==> config.mk <==
export PLATFORM = ihp-sg13g2
export DESIGN_NAME = ifetch_responder
export DESIGN_NICKNAME = d
export VERILOG_FILES = /design/src/rtl/vliw_pkg.sv /design/src/rtl/fetch_bundle_buffer.sv /design/src/rtl/ifetch_responder.sv
export SDC_FILE = /design/constraint.sdc
export NUM_CORES = 1
export LEC_CHECK = 0
export BUFFER_PORTS_ARGS = -buffer_cell sg13g2_buf_2
export CAP_MARGIN = 20
export CORE_ASPECT_RATIO = 0.5
export CORE_MARGIN = 18
export CORE_UTILIZATION = 30
export DETAILED_ROUTE_END_ITERATION = 10
export GPL_TIMING_DRIVEN = 0
export SLEW_MARGIN = 20
export SYNTH_ARGS = -nofsm -noshare
export SYNTH_HDL_FRONTEND = slang
export SYNTH_SLANG_ARGS = --single-unit
==> constraint.sdc <==
create_clock -name clk -period 2.27 [get_ports clk]
set_input_delay 0 -clock clk [delete_from_list [all_inputs] [get_ports clk]]
set_output_delay 0 -clock clk [all_outputs]
set_load 0.01 [all_outputs]
==> src/rtl/vliw_pkg.sv <==
// Shared definitions for the VLIW instruction-fetch path: word geometry,
// bundle sizing helpers and the fetch FSM state encoding.
package vliw_pkg;

  localparam int WORDBYTES = 4;
  localparam int WORDBITS  = WORDBYTES * 8;
  localparam int ADDRBITS  = 64;

  typedef enum logic [1:0] {
    IDLE = 2'd0,
    FILL = 2'd1,
    DONE = 2'd2
  } fetch_state_t;

  // Bytes in one bundle: one 32-bit word per functional unit.
  function automatic int bundle_bytes(input int nfu);
    return nfu * WORDBYTES;
  endfunction

  // Width of the lane/beat counter; never narrower than one bit.
  function automatic int beat_width(input int nfu);
    return (nfu > 1) ? $clog2(nfu) : 1;
  endfunction

endpackage

==> src/rtl/fetch_bundle_buffer.sv <==
// One-entry bundle buffer: remembers the last filled bundle and its byte
// address so a refetch of the same bundle can be answered without memory.
// The hit output is purely combinational on the lookup address.
module fetch_bundle_buffer
  import vliw_pkg::*;
#(
  parameter int DATA_W = 64
)(
  input  logic                i_clk,
  input  logic                i_rst_n,
  input  logic                i_wr_en,
  input  logic [ADDRBITS-1:0] i_wr_tag,
  input  logic [DATA_W-1:0]   i_wr_data,
  input  logic                i_inval,
  input  logic [ADDRBITS-1:0] i_lookup_addr,
  output logic                o_hit,
  output logic [DATA_W-1:0]   o_data
);

  logic                r_valid;
  logic [ADDRBITS-1:0] r_tag;
  logic [DATA_W-1:0]   r_data;

  // Storage update; invalidate wins over a simultaneous write so modified
  // code can never be served from a stale entry.
  always_ff @(posedge i_clk or negedge i_rst_n) begin
    if (!i_rst_n) begin
      r_valid <= 1'b0;
      r_tag   <= '0;
      r_data  <= '0;
    end else begin
      if (i_wr_en) begin
        r_tag  <= i_wr_tag;
        r_data <= i_wr_data;
      end
      if (i_inval) begin
        r_valid <= 1'b0;
      end else if (i_wr_en) begin
        r_valid <= 1'b1;
      end
    end
  end

  // Combinational lookup.
  always_comb begin
    o_hit  = r_valid && (r_tag == i_lookup_addr);
    o_data = r_data;
  end

endmodule

==> src/rtl/ifetch_responder.sv <==
// Instruction-fetch responder. Accepts a bundle fetch, answers from the
// one-entry bundle buffer when possible, otherwise reads NFU words from the
// 32-bit memory port one beat at a time, then pulses doneFetch for one cycle.
// Misaligned bundle addresses are reported through fetchFault without any
// memory access.
//
// Memory handshake: memReq is a request held high with a stable memAddr
// until memRvalid is seen at a rising edge; that edge completes the beat.
// memRvalid is ignored whenever memReq is low, and at most one beat is
// ever outstanding.
module ifetch_responder
  import vliw_pkg::*;
#(
  parameter  int NFU                  = 2,
  localparam int INSTRUCTIONSIZEBYTES = bundle_bytes(NFU),
  localparam int INSTRUCTIONSIZE      = INSTRUCTIONSIZEBYTES * 8
)(
  input  logic                       clk,
  input  logic                       rst,
  input  logic [ADDRBITS-1:0]        address,
  input  logic                       doFetch,
  output logic [INSTRUCTIONSIZE-1:0] instruction,
  output logic                       doneFetch,
  output logic                       fetchFault,
  input  logic                       invalidate,
  output logic                       memReq,
  output logic [ADDRBITS-1:0]        memAddr,
  input  logic [WORDBITS-1:0]        memRdata,
  input  logic                       memRvalid,
  output logic [1:0]                 o_dbg_state
);

  localparam int BEAT_W = beat_width(NFU);
  localparam int OFFS_W = $clog2(INSTRUCTIONSIZEBYTES);

  fetch_state_t               r_state;
  fetch_state_t               w_state_next;
  logic [BEAT_W-1:0]          r_beat;
  logic [ADDRBITS-1:0]        r_req_addr;
  logic [INSTRUCTIONSIZE-1:0] r_fill;
  logic [INSTRUCTIONSIZE-1:0] r_instruction;
  logic                       r_inval_seen;
  logic                       r_fault;
  logic                       r_mem_req;
  logic [ADDRBITS-1:0]        r_mem_addr;

  logic                       w_misaligned;
  logic                       w_buf_hit;
  logic                       w_hit;
  logic                       w_accept;
  logic                       w_last_beat;
  logic                       w_buf_wr;
  logic [INSTRUCTIONSIZE-1:0] w_buf_data;
  logic [INSTRUCTIONSIZE-1:0] w_fill_next;

  fetch_bundle_buffer #(
    .DATA_W (INSTRUCTIONSIZE)
  ) u_buf (
    .i_clk         (clk),
    .i_rst_n       (rst),
    .i_wr_en       (w_buf_wr),
    .i_wr_tag      (r_req_addr),
    .i_wr_data     (w_fill_next),
    .i_inval       (invalidate),
    .i_lookup_addr (address),
    .o_hit         (w_buf_hit),
    .o_data        (w_buf_data)
  );

  // Request classification and fill-assembly helpers.
  always_comb begin
    w_misaligned = |address[OFFS_W-1:0];
    // An invalidate arriving with the request forces a miss.
    w_hit        = w_buf_hit && !invalidate;
    w_accept     = (r_state == IDLE) && doFetch;
    w_last_beat  = (r_state == FILL) && memRvalid && (r_beat == BEAT_W'(NFU - 1));
    // A fill that saw invalidate at any point is returned but not kept.
    w_buf_wr     = w_last_beat && !r_inval_seen && !invalidate;
    w_fill_next  = r_fill;
    for (int i = 0; i < NFU; i++) begin
      if (r_beat == BEAT_W'(i)) begin
        w_fill_next[WORDBITS*i +: WORDBITS] = memRdata;
      end
    end
  end

  // FSM state register.
  always_ff @(posedge clk or negedge rst) begin
    if (!rst) begin
      r_state <= IDLE;
    end else begin
      r_state <= w_state_next;
    end
  end

  // FSM next-state logic.
  always_comb begin
    w_state_next = r_state;
    case (r_state)
      IDLE: begin
        if (doFetch) begin
          if (w_misaligned || w_hit) begin
            w_state_next = DONE;
          end else begin
            w_state_next = FILL;
          end
        end
      end
      FILL: begin
        if (w_last_beat) begin
          w_state_next = DONE;
        end
      end
      DONE:    w_state_next = IDLE;
      default: w_state_next = IDLE;
    endcase
  end

  // FSM outputs; fetchFault is only meaningful alongside doneFetch.
  always_comb begin
    doneFetch   = (r_state == DONE);
    fetchFault  = (r_state == DONE) && r_fault;
    instruction = r_instruction;
    memReq      = r_mem_req;
    memAddr     = r_mem_addr;
    o_dbg_state = r_state;
  end

  // Request latch, beat sequencing, lane assembly and result register.
  always_ff @(posedge clk or negedge rst) begin
    if (!rst) begin
      r_beat        <= '0;
      r_req_addr    <= '0;
      r_fill        <= '0;
      r_instruction <= '0;
      r_inval_seen  <= 1'b0;
      r_fault       <= 1'b0;
      r_mem_req     <= 1'b0;
      r_mem_addr    <= '0;
    end else begin
      if (w_accept) begin
        r_req_addr   <= address;
        r_inval_seen <= 1'b0;
        r_fault      <= w_misaligned;
        if (w_misaligned) begin
          r_instruction <= '0;
        end else if (w_hit) begin
          r_instruction <= w_buf_data;
        end else begin
          r_beat     <= '0;
          r_mem_req  <= 1'b1;
          r_mem_addr <= address;
        end
      end else if (r_state == FILL) begin
        if (invalidate) begin
          r_inval_seen <= 1'b1;
        end
        if (memRvalid) begin
          r_fill <= w_fill_next;
          if (w_last_beat) begin
            r_mem_req     <= 1'b0;
            r_instruction <= w_fill_next;
          end else begin
            r_beat     <= r_beat + BEAT_W'(1);
            r_mem_addr <= r_mem_addr + 64'd4;
          end
        end
      end
    end
  end

endmodule

# Word level (Yosys, flattened, before mapping)
# Cells that the tools add are included.
[classes] addsub=2 n_eq_ne=9 mux=35 bitwise=1 n_reduce_logical=24
[op_table] operator="64-bit 2-to-1 mux" n=12
[op_table] operator="64-bit by 3-bit adder with 64-bit output, second input constant" n=1
[op_table] operator="64-bit == test" n=1
[op_table] operator="32-bit 2-to-1 mux" n=2
[op_table] operator="1-bit 2-to-1 mux" n=17
[op_table] operator="2-bit inequality test, second input constant" n=5
[op_table] operator="5-bit AND reduction" n=2
[op_table] operator="2-bit nonzero test" n=5
[op_table] operator="1-bit logical AND" n=8
[op_table] operator="2-bit 2-to-1 mux" n=3
[op_table] operator="2-bit one-hot mux with 2 select lines" n=1
[op_table] operator="2-bit AND reduction" n=2
[op_table] operator="4-bit AND reduction" n=1
[op_table] operator="3-bit inequality test, second input constant" n=1
[op_table] operator="3-bit AND reduction" n=1
[op_table] operator="3-bit OR reduction" n=1
[op_table] operator="2-bit by 1-bit == test with 1-bit output, second input constant" n=1
[op_table] operator="2-bit == test, second input constant" n=1
[op_table] operator="1-bit zero test" n=2
[op_table] operator="2-bit zero test" n=1
[op_table] operator="1-bit adder, second input constant" n=1
[op_table] operator="1-bit logical OR" n=1
[op_table] operator="1-bit NOT" n=1
[totals] register_bits=391 inputBits=101 out_inout_bits=133 word_cells=83

# Depth between registers and ports, before layout
# Gate-level depths: netlist (run 1).
[logic_depth] ltp_word=7 mapped_depth=12 ltp_nobuf=7

# Modules after synthesis
# A second synthesis (run 1) with hierarchy kept.
[unflattened] hier_cells=1791 area_unflattened_um2=34737.8
[by_module_without_submodules] mod="ifetch_responder" instances=1 cells_each=1401 area_per_inst_um2=24633.5 seq_area_each_um2=12835.1
[by_module_without_submodules] mod="fetch_bundle_buffer" instances=1 cells_each=390 area_per_inst_um2=10104.3 seq_area_each_um2=6319.6

# Least setup slack after synthesis (run 1)
# No wires, ideal clock.
[synth_timing] path_kind="register to register" startpoint="register r_mem_addr[11] (netlist: memAddr[11])" endpoint="register r_mem_addr[49] (netlist: memAddr[49])" setup_ns=0.127 arrival_time_ns=1.416 required_ns=2.143 path_slack_ns=0.727 stages_incl_launch_ff=10 synth_period_minus_slack_ns=1.543 cell_sequence="dfrbpq_1 -> buf_8 -> nand4_1 -> or4_1 -> buf_8 -> nor4_2 -> nand4_1 -> a21oi_2 -> nor2_2 -> a22oi_1"
[synth_via] elab_chain_len=5
[synth_rtl] item="start: declaration" line="ifetch_responder.sv:45" text="logic [ADDRBITS-1:0] r_mem_addr;"
[synth_rtl] item="start signal: assignment" line="ifetch_responder.sv:152" text="r_mem_addr <= address;"
[synth_rtl] item="start signal: assignment" line="ifetch_responder.sv:165" text="r_mem_addr <= r_mem_addr + 64'd4;"
[synth_rtl] item="64-bit by 3-bit adder with 64-bit output" line="ifetch_responder.sv:165"
[synth_rtl] item="64-bit 2-to-1 mux" line="ifetch_responder.sv:160" text="if (w_last_beat) begin"
[synth_rtl] item="64-bit 2-to-1 mux" line="ifetch_responder.sv:158" text="if (memRvalid) begin"
[synth_rtl] item="64-bit 2-to-1 mux" line="ifetch_responder.sv:154" text="end else if (r_state == FILL) begin"
[synth_rtl] item="64-bit 2-to-1 mux" line="ifetch_responder.sv:141" text="if (w_accept) begin"
# No other way between the ends. The select of a mux whose other input is x is not followed.
# A chain may end at the register's enable or synchronous reset.

# Final worst setup path (run 1)
[layout_timing] startpoint="input port address[18]" endpoint="register r_instruction[33] (netlist: instruction[33])"
[layout_via] elab_chain_len=5
[layout_rtl] item="start: declaration" line="ifetch_responder.sv:20" text="input logic [ADDRBITS-1:0] address,"
[layout_rtl] item="64-bit == test" line="fetch_bundle_buffer.sv:46" text="o_hit = r_valid && (r_tag == i_lookup_addr);"
[layout_rtl] item="1-bit logical AND" line="fetch_bundle_buffer.sv:46"
[layout_rtl] item="1-bit logical AND" line="ifetch_responder.sv:74" text="w_hit = w_buf_hit && !invalidate;"
[layout_rtl] item="3-bit inequality test (no line)"
[layout_rtl] item="4-bit AND reduction (no line)"
[layout_rtl] item="end signal: assignment" line="ifetch_responder.sv:148" text="r_instruction <= w_buf_data;"
[layout_rtl] item="end signal: assignment" line="ifetch_responder.sv:162" text="r_instruction <= w_fill_next;"
[layout_rtl] item="end: declaration" line="ifetch_responder.sv:41" text="logic [INSTRUCTIONSIZE-1:0] r_instruction;"
# No other way between the ends.

==> metrics, run 1 <==
status=completed; Distinct cells, synth=34; Pleak=4760 nW; DRC Markers=0; ys flop type=dfrbpq_1; Worst slew margin=0.820; initial antenna violation count=0; core area=114000 um2; PwrDens=619 nW/um2; first drt pass iteration count=5; Least-Margin Pin Slew=0.451 ns; Final Setup Violations=0; PortBufs=227; post-synth net total=1857; Critical Path AT=2.32 ns; CP max FO=8; hold depth=3; crit path buf inv count=9; first-pass GRT wire length=138000 um; multi-input logic area=13100 um2; post-synth design cell area=34400 um2; fraction of layout cells with a size suffix above 1=0.197; Final Power=26.6 mW; pins over their fanout limit=0; GPL Wtd Cong=0.469; sum of negative setup slack=0 ns; Syn Inst Count=1756; CTS tree=built; worst clock skew=0.00908 ns; number of global-route vias before repair=16500; cts bufs inserted=58; IO Pins=234; Routed wire per std cell=41.5 um; antenna cells=0; Reg-to-Reg Start=u_buf.r_tag[27]; Worst-path clk slew=0.03 ns; DP Area=37700 um2; Tmin final=2.17 ns; initial core utilization=0.302; routed length on Metal3=37900 um; most common cell after layout, fill and taps aside=dfrbpq_1; CTS sink cnt=385; layout overhead on the synthesized area=25.0%; r2r setup slk=0.1 ns; Synth Area per Inst=19.6 um2; Die Width=515 um; die height=276 um; Worst setup SP type=primary input; Req. time, crit path=2.42 ns; Setup crit end kind=register; via count=16200; most frequent cells in the layout=384 x dfrbpq_1, 315 x buf_2, 279 x mux2_1; slowest stage delay, CP=0.37 ns; register area=18900 um2; largest net degree at the start of global routing=9; num rows=63; fillers=6958; RSZ-0062 raised after global routing=true; achievable frequency=0.460 GHz; top-area cell type share of the netlist area=0.548; Hold Path Origin=address[44]; die area=142000 um2; starting DRC count in detailed routing=1395; all-layer global routing usage=0.0857; DP HPWL=77000 um; TAP cells=0; sequential-to-total area share from yosys stat=0.548; Final Cell Area=43000 um2; hold endpoint=r_req_addr[44]; NumNets Final=2429; largest area contributor in the netlist=dfrbpq_1; Routed WL=97000 um; H-tree depth=3; total grt overflow=0; Max-Cap Viols=0; worst path cell trace=dlygate4sd3_1 > buf_2 > xor2_1 > nor4_2 > nand4_1 > nor4_2 > buf_2 > and4_1 > buf_8 > o21ai_1 > buf_2 > buf_8 > buf_16 > buf_16 > buf_16 > a22oi_1; Synth warnings=1; Worst Reg-to-Reg Cells=14; clock tree buffer depth=3; Routed Metal4 length=5850 um; CP Class=in2reg; Crit. path cell count=16; Synth area leaders=dfrbpq_1 55%, mux2_1 15%, o21ai_1 6.7%; worst r2r dst=instruction[33]; #FFs+latches synth=385; worst vdd ir=0.0107 V; Worst-Skew Late Latency=0.29 ns; fin. max-slew vios=0; post-route ant nets=0; Routed Metal2 length=53000 um; critical path's slowest cell=dlygate4sd3_1; Final period util=0.958; endpoints failing hold=0; CP top delay family=buffers and inverters; Hold WC Path Type=in2reg; clock root cell=buf_16; DR vias/cell=6.92
-- cell families (layout without fill, tap and decap cells) --
kind of cell    after synthesis  in the layout  share of synthesized area
buf+inv                     294            873                     0.0724
mux                         279            279                      0.147
compound gates              473            473                      0.136
flops                       385            385                      0.548
xor+xnor                     50             50                     0.0211
simple gates                275            275                     0.0755
-- layout make-up --
type,instances,share of cell area
Sequential cell,385,0.439
Multi-Input combinational cell,1077,0.305
Clock inverter,1,0.000127
Timing Repair Buffer,512,0.126
Inverter,114,0.0144
Clock buffer,66,0.0696
Buffer,180,0.0463
-- how the worst max path moves through the flow --
stage                    startpoint              end  slack, ns
floorplan               memAddr[11]      memAddr[49]       0.73
global placement                rst  instruction[49]      -2.87
detailed placement  u_buf.r_tag[19]  instruction[51]      -0.81
CTS                  o_dbg_state[1]   r_req_addr[44]     -0.001
global route        u_buf.r_tag[27]   instruction[3]      -0.02
finish                  address[18]  instruction[33]        0.1
-- worst reg2reg max path, stage delays in order (launching register included) --
cell	delay, ns
dfrbpq_2	0.18
xor2_1	0.16
nor4_2	0.25
nand4_1	0.28
nor4_2	0.18
buf_2	0.14
and4_1	0.16
buf_8	0.09
o21ai_1	0.06
buf_2	0.11
buf_8	0.09
buf_16	0.08
buf_16	0.08
buf_16	0.07
a22oi_1	0.09
-- flip-flops by register name, summed over array words and instances (netlist names) --
| register | cells |
|---|---|
| instruction | 64 |
| memAddr | 64 |
| memReq | 1 |
| o_dbg_state | 2 |
| r_beat | 1 |
| r_fault | 1 |
| r_fill | 58 |
| r_inval_seen | 1 |
| r_req_addr | 64 |
| u_buf.o_data | 64 |
| u_buf.r_tag | 64 |
| u_buf.r_valid | 1 |
-- cells in the mapped netlist (5+ instances only) --
master and instances:
nand3_1 21, xor2_1 39, inv_1 114, xnor2_1 11, a221oi_1 10, mux2_1 279
nand4_1 32, nor4_1 21, buf_4 25, nor2_1 26, nor2b_1 13, a22oi_1 102
dfrbpq_1 385, and3_1 5, and4_1 7, buf_2 50, nor3_1 15, or2_1 7
a21o_1 40, buf_1 87, o21ai_1 253, and2_1 13, nand2b_1 31, a21oi_1 67
nand2_1 65, nor4_2 5, buf_8 18
-- timing repair --
action                                  in CTS  in global routing
endpoints found under the setup margin     198                165
resized for setup                           32                 69
pin swaps                                    4                 26
endpoints found under the hold margin      160                  0
hold buffers                                96                  0
setup buffers                                1                 14
-- stage by stage --
| stage | worst slack [ns] | instances | utilization | hold slack [ns] |
|---|---|---|---|---|
| finish | 0.0960 | 2335 | 0.377 | 0.00886 |
| CTS | -0.00118 | 2321 | 0.372 | 0.0000352 |
| global route | -0.0193 | 2335 | 0.377 | 0.00496 |
| global placement | -2.87 | 1983 | 0.320 | 0.214 |
| detailed placement | -0.809 | 2157 | 0.331 | 0.211 |
| floorplan | 0.727 | 1756 | - | 0.0970 |
-- power breakdown --
group	switching (mW)	total (mW)	internal, mW
sequential	1.14	14.2	13.0
clock	2.16	6.39	4.22
combinational	2.98	6.10	3.12
-- per-layer routing --
layer | vias up | GRT usage | part of all wire
Metal1 | 7630 | - | -
Metal2 | 7858 | 0.227 | 0.55
Metal5 | - | 0.000404 | 0.0026
Metal4 | 32 | 0.00595 | 0.060
Metal3 | 642 | 0.121 | 0.39
(Power assumes the default switching activity.)
==> run 2, diff against run 1 <==
--- a/config.mk
+++ b/config.mk
@@ -12,6 +12,7 @@
 export CORE_UTILIZATION = 30
 export DETAILED_ROUTE_END_ITERATION = 10
 export GPL_TIMING_DRIVEN = 0
+export SETUP_SLACK_MARGIN = 0.1
 export SLEW_MARGIN = 20
 export SYNTH_ARGS = -nofsm -noshare
 export SYNTH_HDL_FRONTEND = slang
==> run 2 against run 1 <==
Against the previous run:
- worst hold slack better by 0.016 ns
- setup slack better by 0.0012 ns
- fmax is essentially flat
- cell area increased by 1.9%
- clock power about the same
- register-to-register slack about the same
- clock skew is 0.0013 ns higher
- via count increased by 0.64%
- cell count rose by 0.77%
- first-iteration DRC count decreased by 9.5%
- sequential power barely moved
- critical path type is now reg2reg
==> metrics, run 2 (synthesis results as in run 1) <==
placed instance count=2157 (unchanged); num rows=63 (unchanged); Routed WL=97500 um (+0.52%); WHS=0.0253 ns (+0.0164 ns); achievable frequency=0.460 GHz (about the same); H-tree depth=3 (unchanged); TAP cells=0 (unchanged); PwrDens=610 nW/um2 (-1.6%); largest net degree at the start of global routing=9 (unchanged); core area=114000 um2 (unchanged); Die Width=515 um (unchanged); number of global-route vias before repair=16500 (+0.018%); Final Setup Violations=0 (unchanged); Final period util=0.957 (about the same); sum of negative setup slack=0 ns (unchanged); IO Pins=234 (unchanged); Worst Reg-to-Reg Cells=14 (unchanged); first drt pass iteration count=4 (-1); GPL Wtd Cong=0.469 (unchanged); die height=276 um (unchanged); Hold WC Path Type=in2reg; hold depth=4 (+1); most common cell after layout, fill and taps aside=dfrbpq_1; Setup crit end kind=register; cts bufs inserted=58 (unchanged); all-layer global routing usage=0.0858 (about the same); Worst-path clk slew=0.03 ns (about the same); pins over their fanout limit=0 (unchanged); fin. max-slew vios=0 (unchanged); Req. time, crit path=2.42 ns (about the same); NumNets Final=2447 (+0.74%); Routed wire per std cell=41.4 um (-0.25%); Max-Cap Viols=0 (unchanged); PortBufs=227 (unchanged); Worst slew margin=0.827 (+0.00692); starting DRC count in detailed routing=1263 (-9.5%); layout overhead on the synthesized area=27.3%; total grt overflow=0 (unchanged); RSZ-0062 raised after global routing=true; DP HPWL=77000 um (unchanged); CP max FO=8 (unchanged); Worst setup SP type=register; r2r setup slk=0.1 ns (about the same); first-pass GRT wire length=138000 um (+0.11%); endpoints failing hold=0 (unchanged); clock tree buffer depth=3 (unchanged); clock root cell=buf_16; worst clock skew=0.0103 ns (+0.00126 ns); worst vdd ir=0.00707 V (-34%); status=completed; Critical Path AT=2.32 ns (about the same); CP Class=reg2reg; Least-Margin Pin Slew=0.434 ns (-0.0174 ns); via count=16300 (+0.64%); post-route ant nets=0 (unchanged); initial core utilization=0.302 (unchanged); Pleak=4740 nW (-0.56%); die area=142000 um2 (unchanged); DR vias/cell=6.91 (-0.13%); most frequent cells in the layout=384 x dfrbpq_1, 301 x buf_2, 279 x mux2_1; initial antenna violation count=0 (unchanged); antenna cells=0 (unchanged); Final Power=26.7 mW (+0.28%); CTS tree=built; Worst-Skew Late Latency=0.29 ns (about the same); DRC Markers=0 (unchanged); CTS sink cnt=385 (unchanged); Finished Layout Cells=2353 (+0.77%); fraction of layout cells with a size suffix above 1=0.203 (+0.00572); Tmin final=2.17 ns (-0.00123 ns)
[run 2: repair_timing]
item                                   4_1_cts  5_1_grt
endpoints found under the hold margin      161        0
setup endpoints to repair                  221      217
gates resized for setup                     48      126
setup buffers                                1       31
pin swaps                                    4       64
hold buffers                                97        0
gates cloned                                 0        0
[run 2: report_power, final]
group          switching (mW)  internal (mW)
clock                    2.16           4.22
combinational            2.99           3.17
sequential               1.15           13.0
[run 2: cell type report]
type,instances,area (um2)
fill,6889,70100
sequential,385,18900
multi-input combinational,1077,13100
timing repair buffer,530,6040
clock buffer,66,2990
buffer,180,2160
inverter,114,621
clock inverter,1,5.44
[run 2: routing by layer]
metal   vias up  wire length [um]  track usage
Metal1     7676                 -            -
Metal5        -               356     0.000404
Metal3      666             37700        0.121
Metal4       30              6630      0.00672
Metal2     7893             52700        0.226
[run 2: worst paths after layout]
path | start | endpoint
max in group asynchronous | rst | r_req_addr[17]
min in group asynchronous | rst | u_buf.o_data[52]
setup reg to reg | u_buf.r_tag[27] | instruction[33]
hold reg to reg | memAddr[1] | memAddr[1]
hold / removal | doFetch | r_inval_seen
setup / recovery | u_buf.r_tag[27] | instruction[33]
[run 2: critical path, cell delays in order, from the launching register on]
cell and delay, ns:
dfrbpq_1 0.19, xor2_1 0.17, nor4_2 0.24, nand4_1 0.30
nor4_2 0.18, buf_2 0.14, and4_1 0.17, buf_8 0.09
o21ai_1 0.05, buf_2 0.10, buf_8 0.09, buf_16 0.08
buf_8 0.08, buf_16 0.08, a22oi_1 0.08
[run 2: through the flow]
stage | util | setup slack [ns] | area (um2)
final | 0.385 | 0.0972 | 43800
after detailed placement | 0.331 | -0.809 | 37700
after global placement | 0.320 | -2.87 | 36500
after floorplan | - | 0.727 | 34400
after CTS | 0.373 | 0.0967 | 42500
after global routing | 0.385 | 0.00376 | 43800
==> run 3, diff against run 2 <==
--- a/config.mk
+++ b/config.mk
@@ -9,9 +9,10 @@
 export CAP_MARGIN = 20
 export CORE_ASPECT_RATIO = 0.5
 export CORE_MARGIN = 18
-export CORE_UTILIZATION = 30
+export CORE_UTILIZATION = 40
 export DETAILED_ROUTE_END_ITERATION = 10
 export GPL_TIMING_DRIVEN = 0
+export REMOVE_ABC_BUFFERS = 1
 export SETUP_SLACK_MARGIN = 0.1
 export SLEW_MARGIN = 20
 export SYNTH_ARGS = -nofsm -noshare
==> run 3 against run 2 <==
Against the previous run:
- die area shrank 23%
- routed wire length down 12%
- power fell by 2.6%
- flip-flop and latch count did not move
- register-to-register slack improved by 0.04 ns
- sequential power barely moved
- clock-buffer cell count unchanged
- fmax is 1.2% higher
- first-iteration DRC count fell by 10%
- setup slack better by 0.026 ns
==> metrics, run 3 (synthesis results as in run 1) <==
largest net degree at the start of global routing=9 (unchanged); most frequent cells in the layout=382 x dfrbpq_1, 279 x mux2_1, 264 x buf_2; CP Launch Point=address[0]; Final period util=0.946 (-0.0116); CP Class=in2reg; Setup crit end kind=register; CP top delay family=buffers and inverters; num rows=54 (-14%); Hold WC Path Type=in2reg; PwrDens=611 nW/um2 (+0.14%); first drt pass iteration count=5 (+1); status=completed; pins over their fanout limit=0 (unchanged); DP HPWL=63400 um (-18%); Worst slew margin=0.821 (-0.00650); NumNets Final=2349 (-4.0%); Worst-path clk slew=0.02 ns (about the same); die height=243 um (-12%); Worst setup SP type=primary input; achievable frequency=0.466 GHz (+1.2%); cts bufs inserted=58 (unchanged); sum of negative setup slack=0 ns (unchanged); cell mode on critical path=buf_16; first-pass GRT wire length=126000 um (-8.5%); via count=15700 (-3.4%); CTS sink cnt=385 (unchanged); worst path cell trace=dlygate4sd3_1 > buf_2 > xor2_1 > nor4_2 > nand4_1 > nor4_2 > buf_2 > nand4_1 > buf_4 > buf_16 > buf_16 > buf_16 > nand2_2 > buf_8 > buf_16 > buf_16 > and2_1; number of global-route vias before repair=16200 (-1.8%); Final WS setup=0.124 ns (+0.0263 ns); Req. time, crit path=2.44 ns (+0.02 ns); Tmin final=2.15 ns (-0.0263 ns); most common cell after layout, fill and taps aside=dfrbpq_1; Pleak=2970 nW (-37%); DP Area=36400 um2 (-3.5%); critical path's slowest cell=dlygate4sd3_1; Util after Layout=0.504 (+0.120); PortBufs=233 (+2.6%); WHS=0.0991 ns (+0.0739 ns); DR vias/cell=6.97 (+0.77%); IO Pins=234 (unchanged); layout overhead on the synthesized area=23.9%; H-tree depth=3 (unchanged); antenna cells=0 (unchanged); fraction of layout cells with a size suffix above 1=0.189 (-0.0138); Final Cell Area=42600 um2 (-2.7%); worst clock skew=0.00614 ns (-0.00420 ns); GPL Wtd Cong=0.450 (-4.1%); CP max FO=8 (unchanged); Routed wire per std cell=37.9 um (-8.5%); die area=110000 um2 (-23%); clock root cell=buf_16; Routed WL=85400 um (-12%); Worst-Skew Late Latency=0.28 ns (about the same); Final Setup Violations=0 (unchanged); TAP cells=0 (unchanged); Hold Path Origin=memRvalid; core area=84600 um2 (-26%); Max-Cap Viols=0 (unchanged); post-route ant nets=0 (unchanged); Least-Margin Pin Slew=0.450 ns (+0.0163 ns); total grt overflow=0 (unchanged); DRC Markers=0 (unchanged); Die Width=451 um (-12%); Critical Path AT=2.31 ns (about the same); slowest stage delay, CP=0.37 ns (+0.07 ns); fin. max-slew vios=0 (unchanged); initial core utilization=0.407 (+0.105); Reg-to-Reg Start=u_buf.r_tag[62]; RSZ-0062 raised after global routing=true; starting DRC count in detailed routing=1132 (-10%); all-layer global routing usage=0.0990 (+0.0132); clock tree buffer depth=3 (unchanged); CTS tree=built; endpoints failing hold=0 (unchanged); initial antenna violation count=0 (unchanged); worst vdd ir=0.0163 V (+130%); DP Worst Slack=-1.21 ns (-0.403 ns); crit path buf inv count=10 (+3)
## run 3: cell types whose count changed in the layout (fill, tap and decap cells not counted), sizes merged
cell	change
buf	-99
dlygate4sd3	+1
## run 3: final timing paths
path	to	slack, ns	depth (start not counted)
max	memAddr[0]	0.12	17
min	r_beat	0.1	4
max reg2reg	memAddr[0]	0.14	15
min reg2reg	memAddr[0]	0.27	1
max in group asynchronous	u_buf.o_data[50]	1.12	6
min in group asynchronous	u_buf.r_tag[11]	0.35	3
## run 3: metal layers
metal / wire length [um] / global-route usage / share of wire
Metal3: 36400 / 0.154 / 0.43
Metal5: 58 / 0 / 0.00068
Metal2: 45600 / 0.251 / 0.53
Metal4: 3430 / 0.00109 / 0.040
## run 3: stage by stage
step,std cells,power [mW]
finish,2255,26.0
floorplan,1576,17.5
global placement,1809,19.9
CTS,2233,25.9
global route,2255,27.0
detailed placement,2054,19.3
## run 3: timing repair
item / 4_1_cts / 5_1_grt
pin swaps: 9 / 40
setup buffers: 14 / 22
hold endpoints to repair: 209 / 0
endpoints found under the setup margin: 268 / 191
gates resized for setup: 147 / 69
hold buffers: 98 / 0
## run 3: area by class of cell
cell class                      count  area (um2)
Clock buffer                       66        2990
Clock inverter                      1        5.44
Fill cell                        4569       41900
Inverter                          114         621
Multi-Input combinational cell   1077       13200
Sequential cell                   385       18900
Timing Repair Buffer              612        6990
## run 3: worst register-to-register path, delay by kind of cell (launching register included)
kind / cells / stage delay, ns
XOR/XNOR: 1 / 0.11
buffers and inverters: 8 / 0.74
AND/OR/NAND/NOR: 6 / 0.96
flip-flops: 1 / 0.19
## run 3: power by group
part	internal (mW)	total (mW)	switching, mW
Clock	4.22	6.37	2.14
Sequential	13.0	14.2	1.19
Combinational	2.88	5.46	2.58
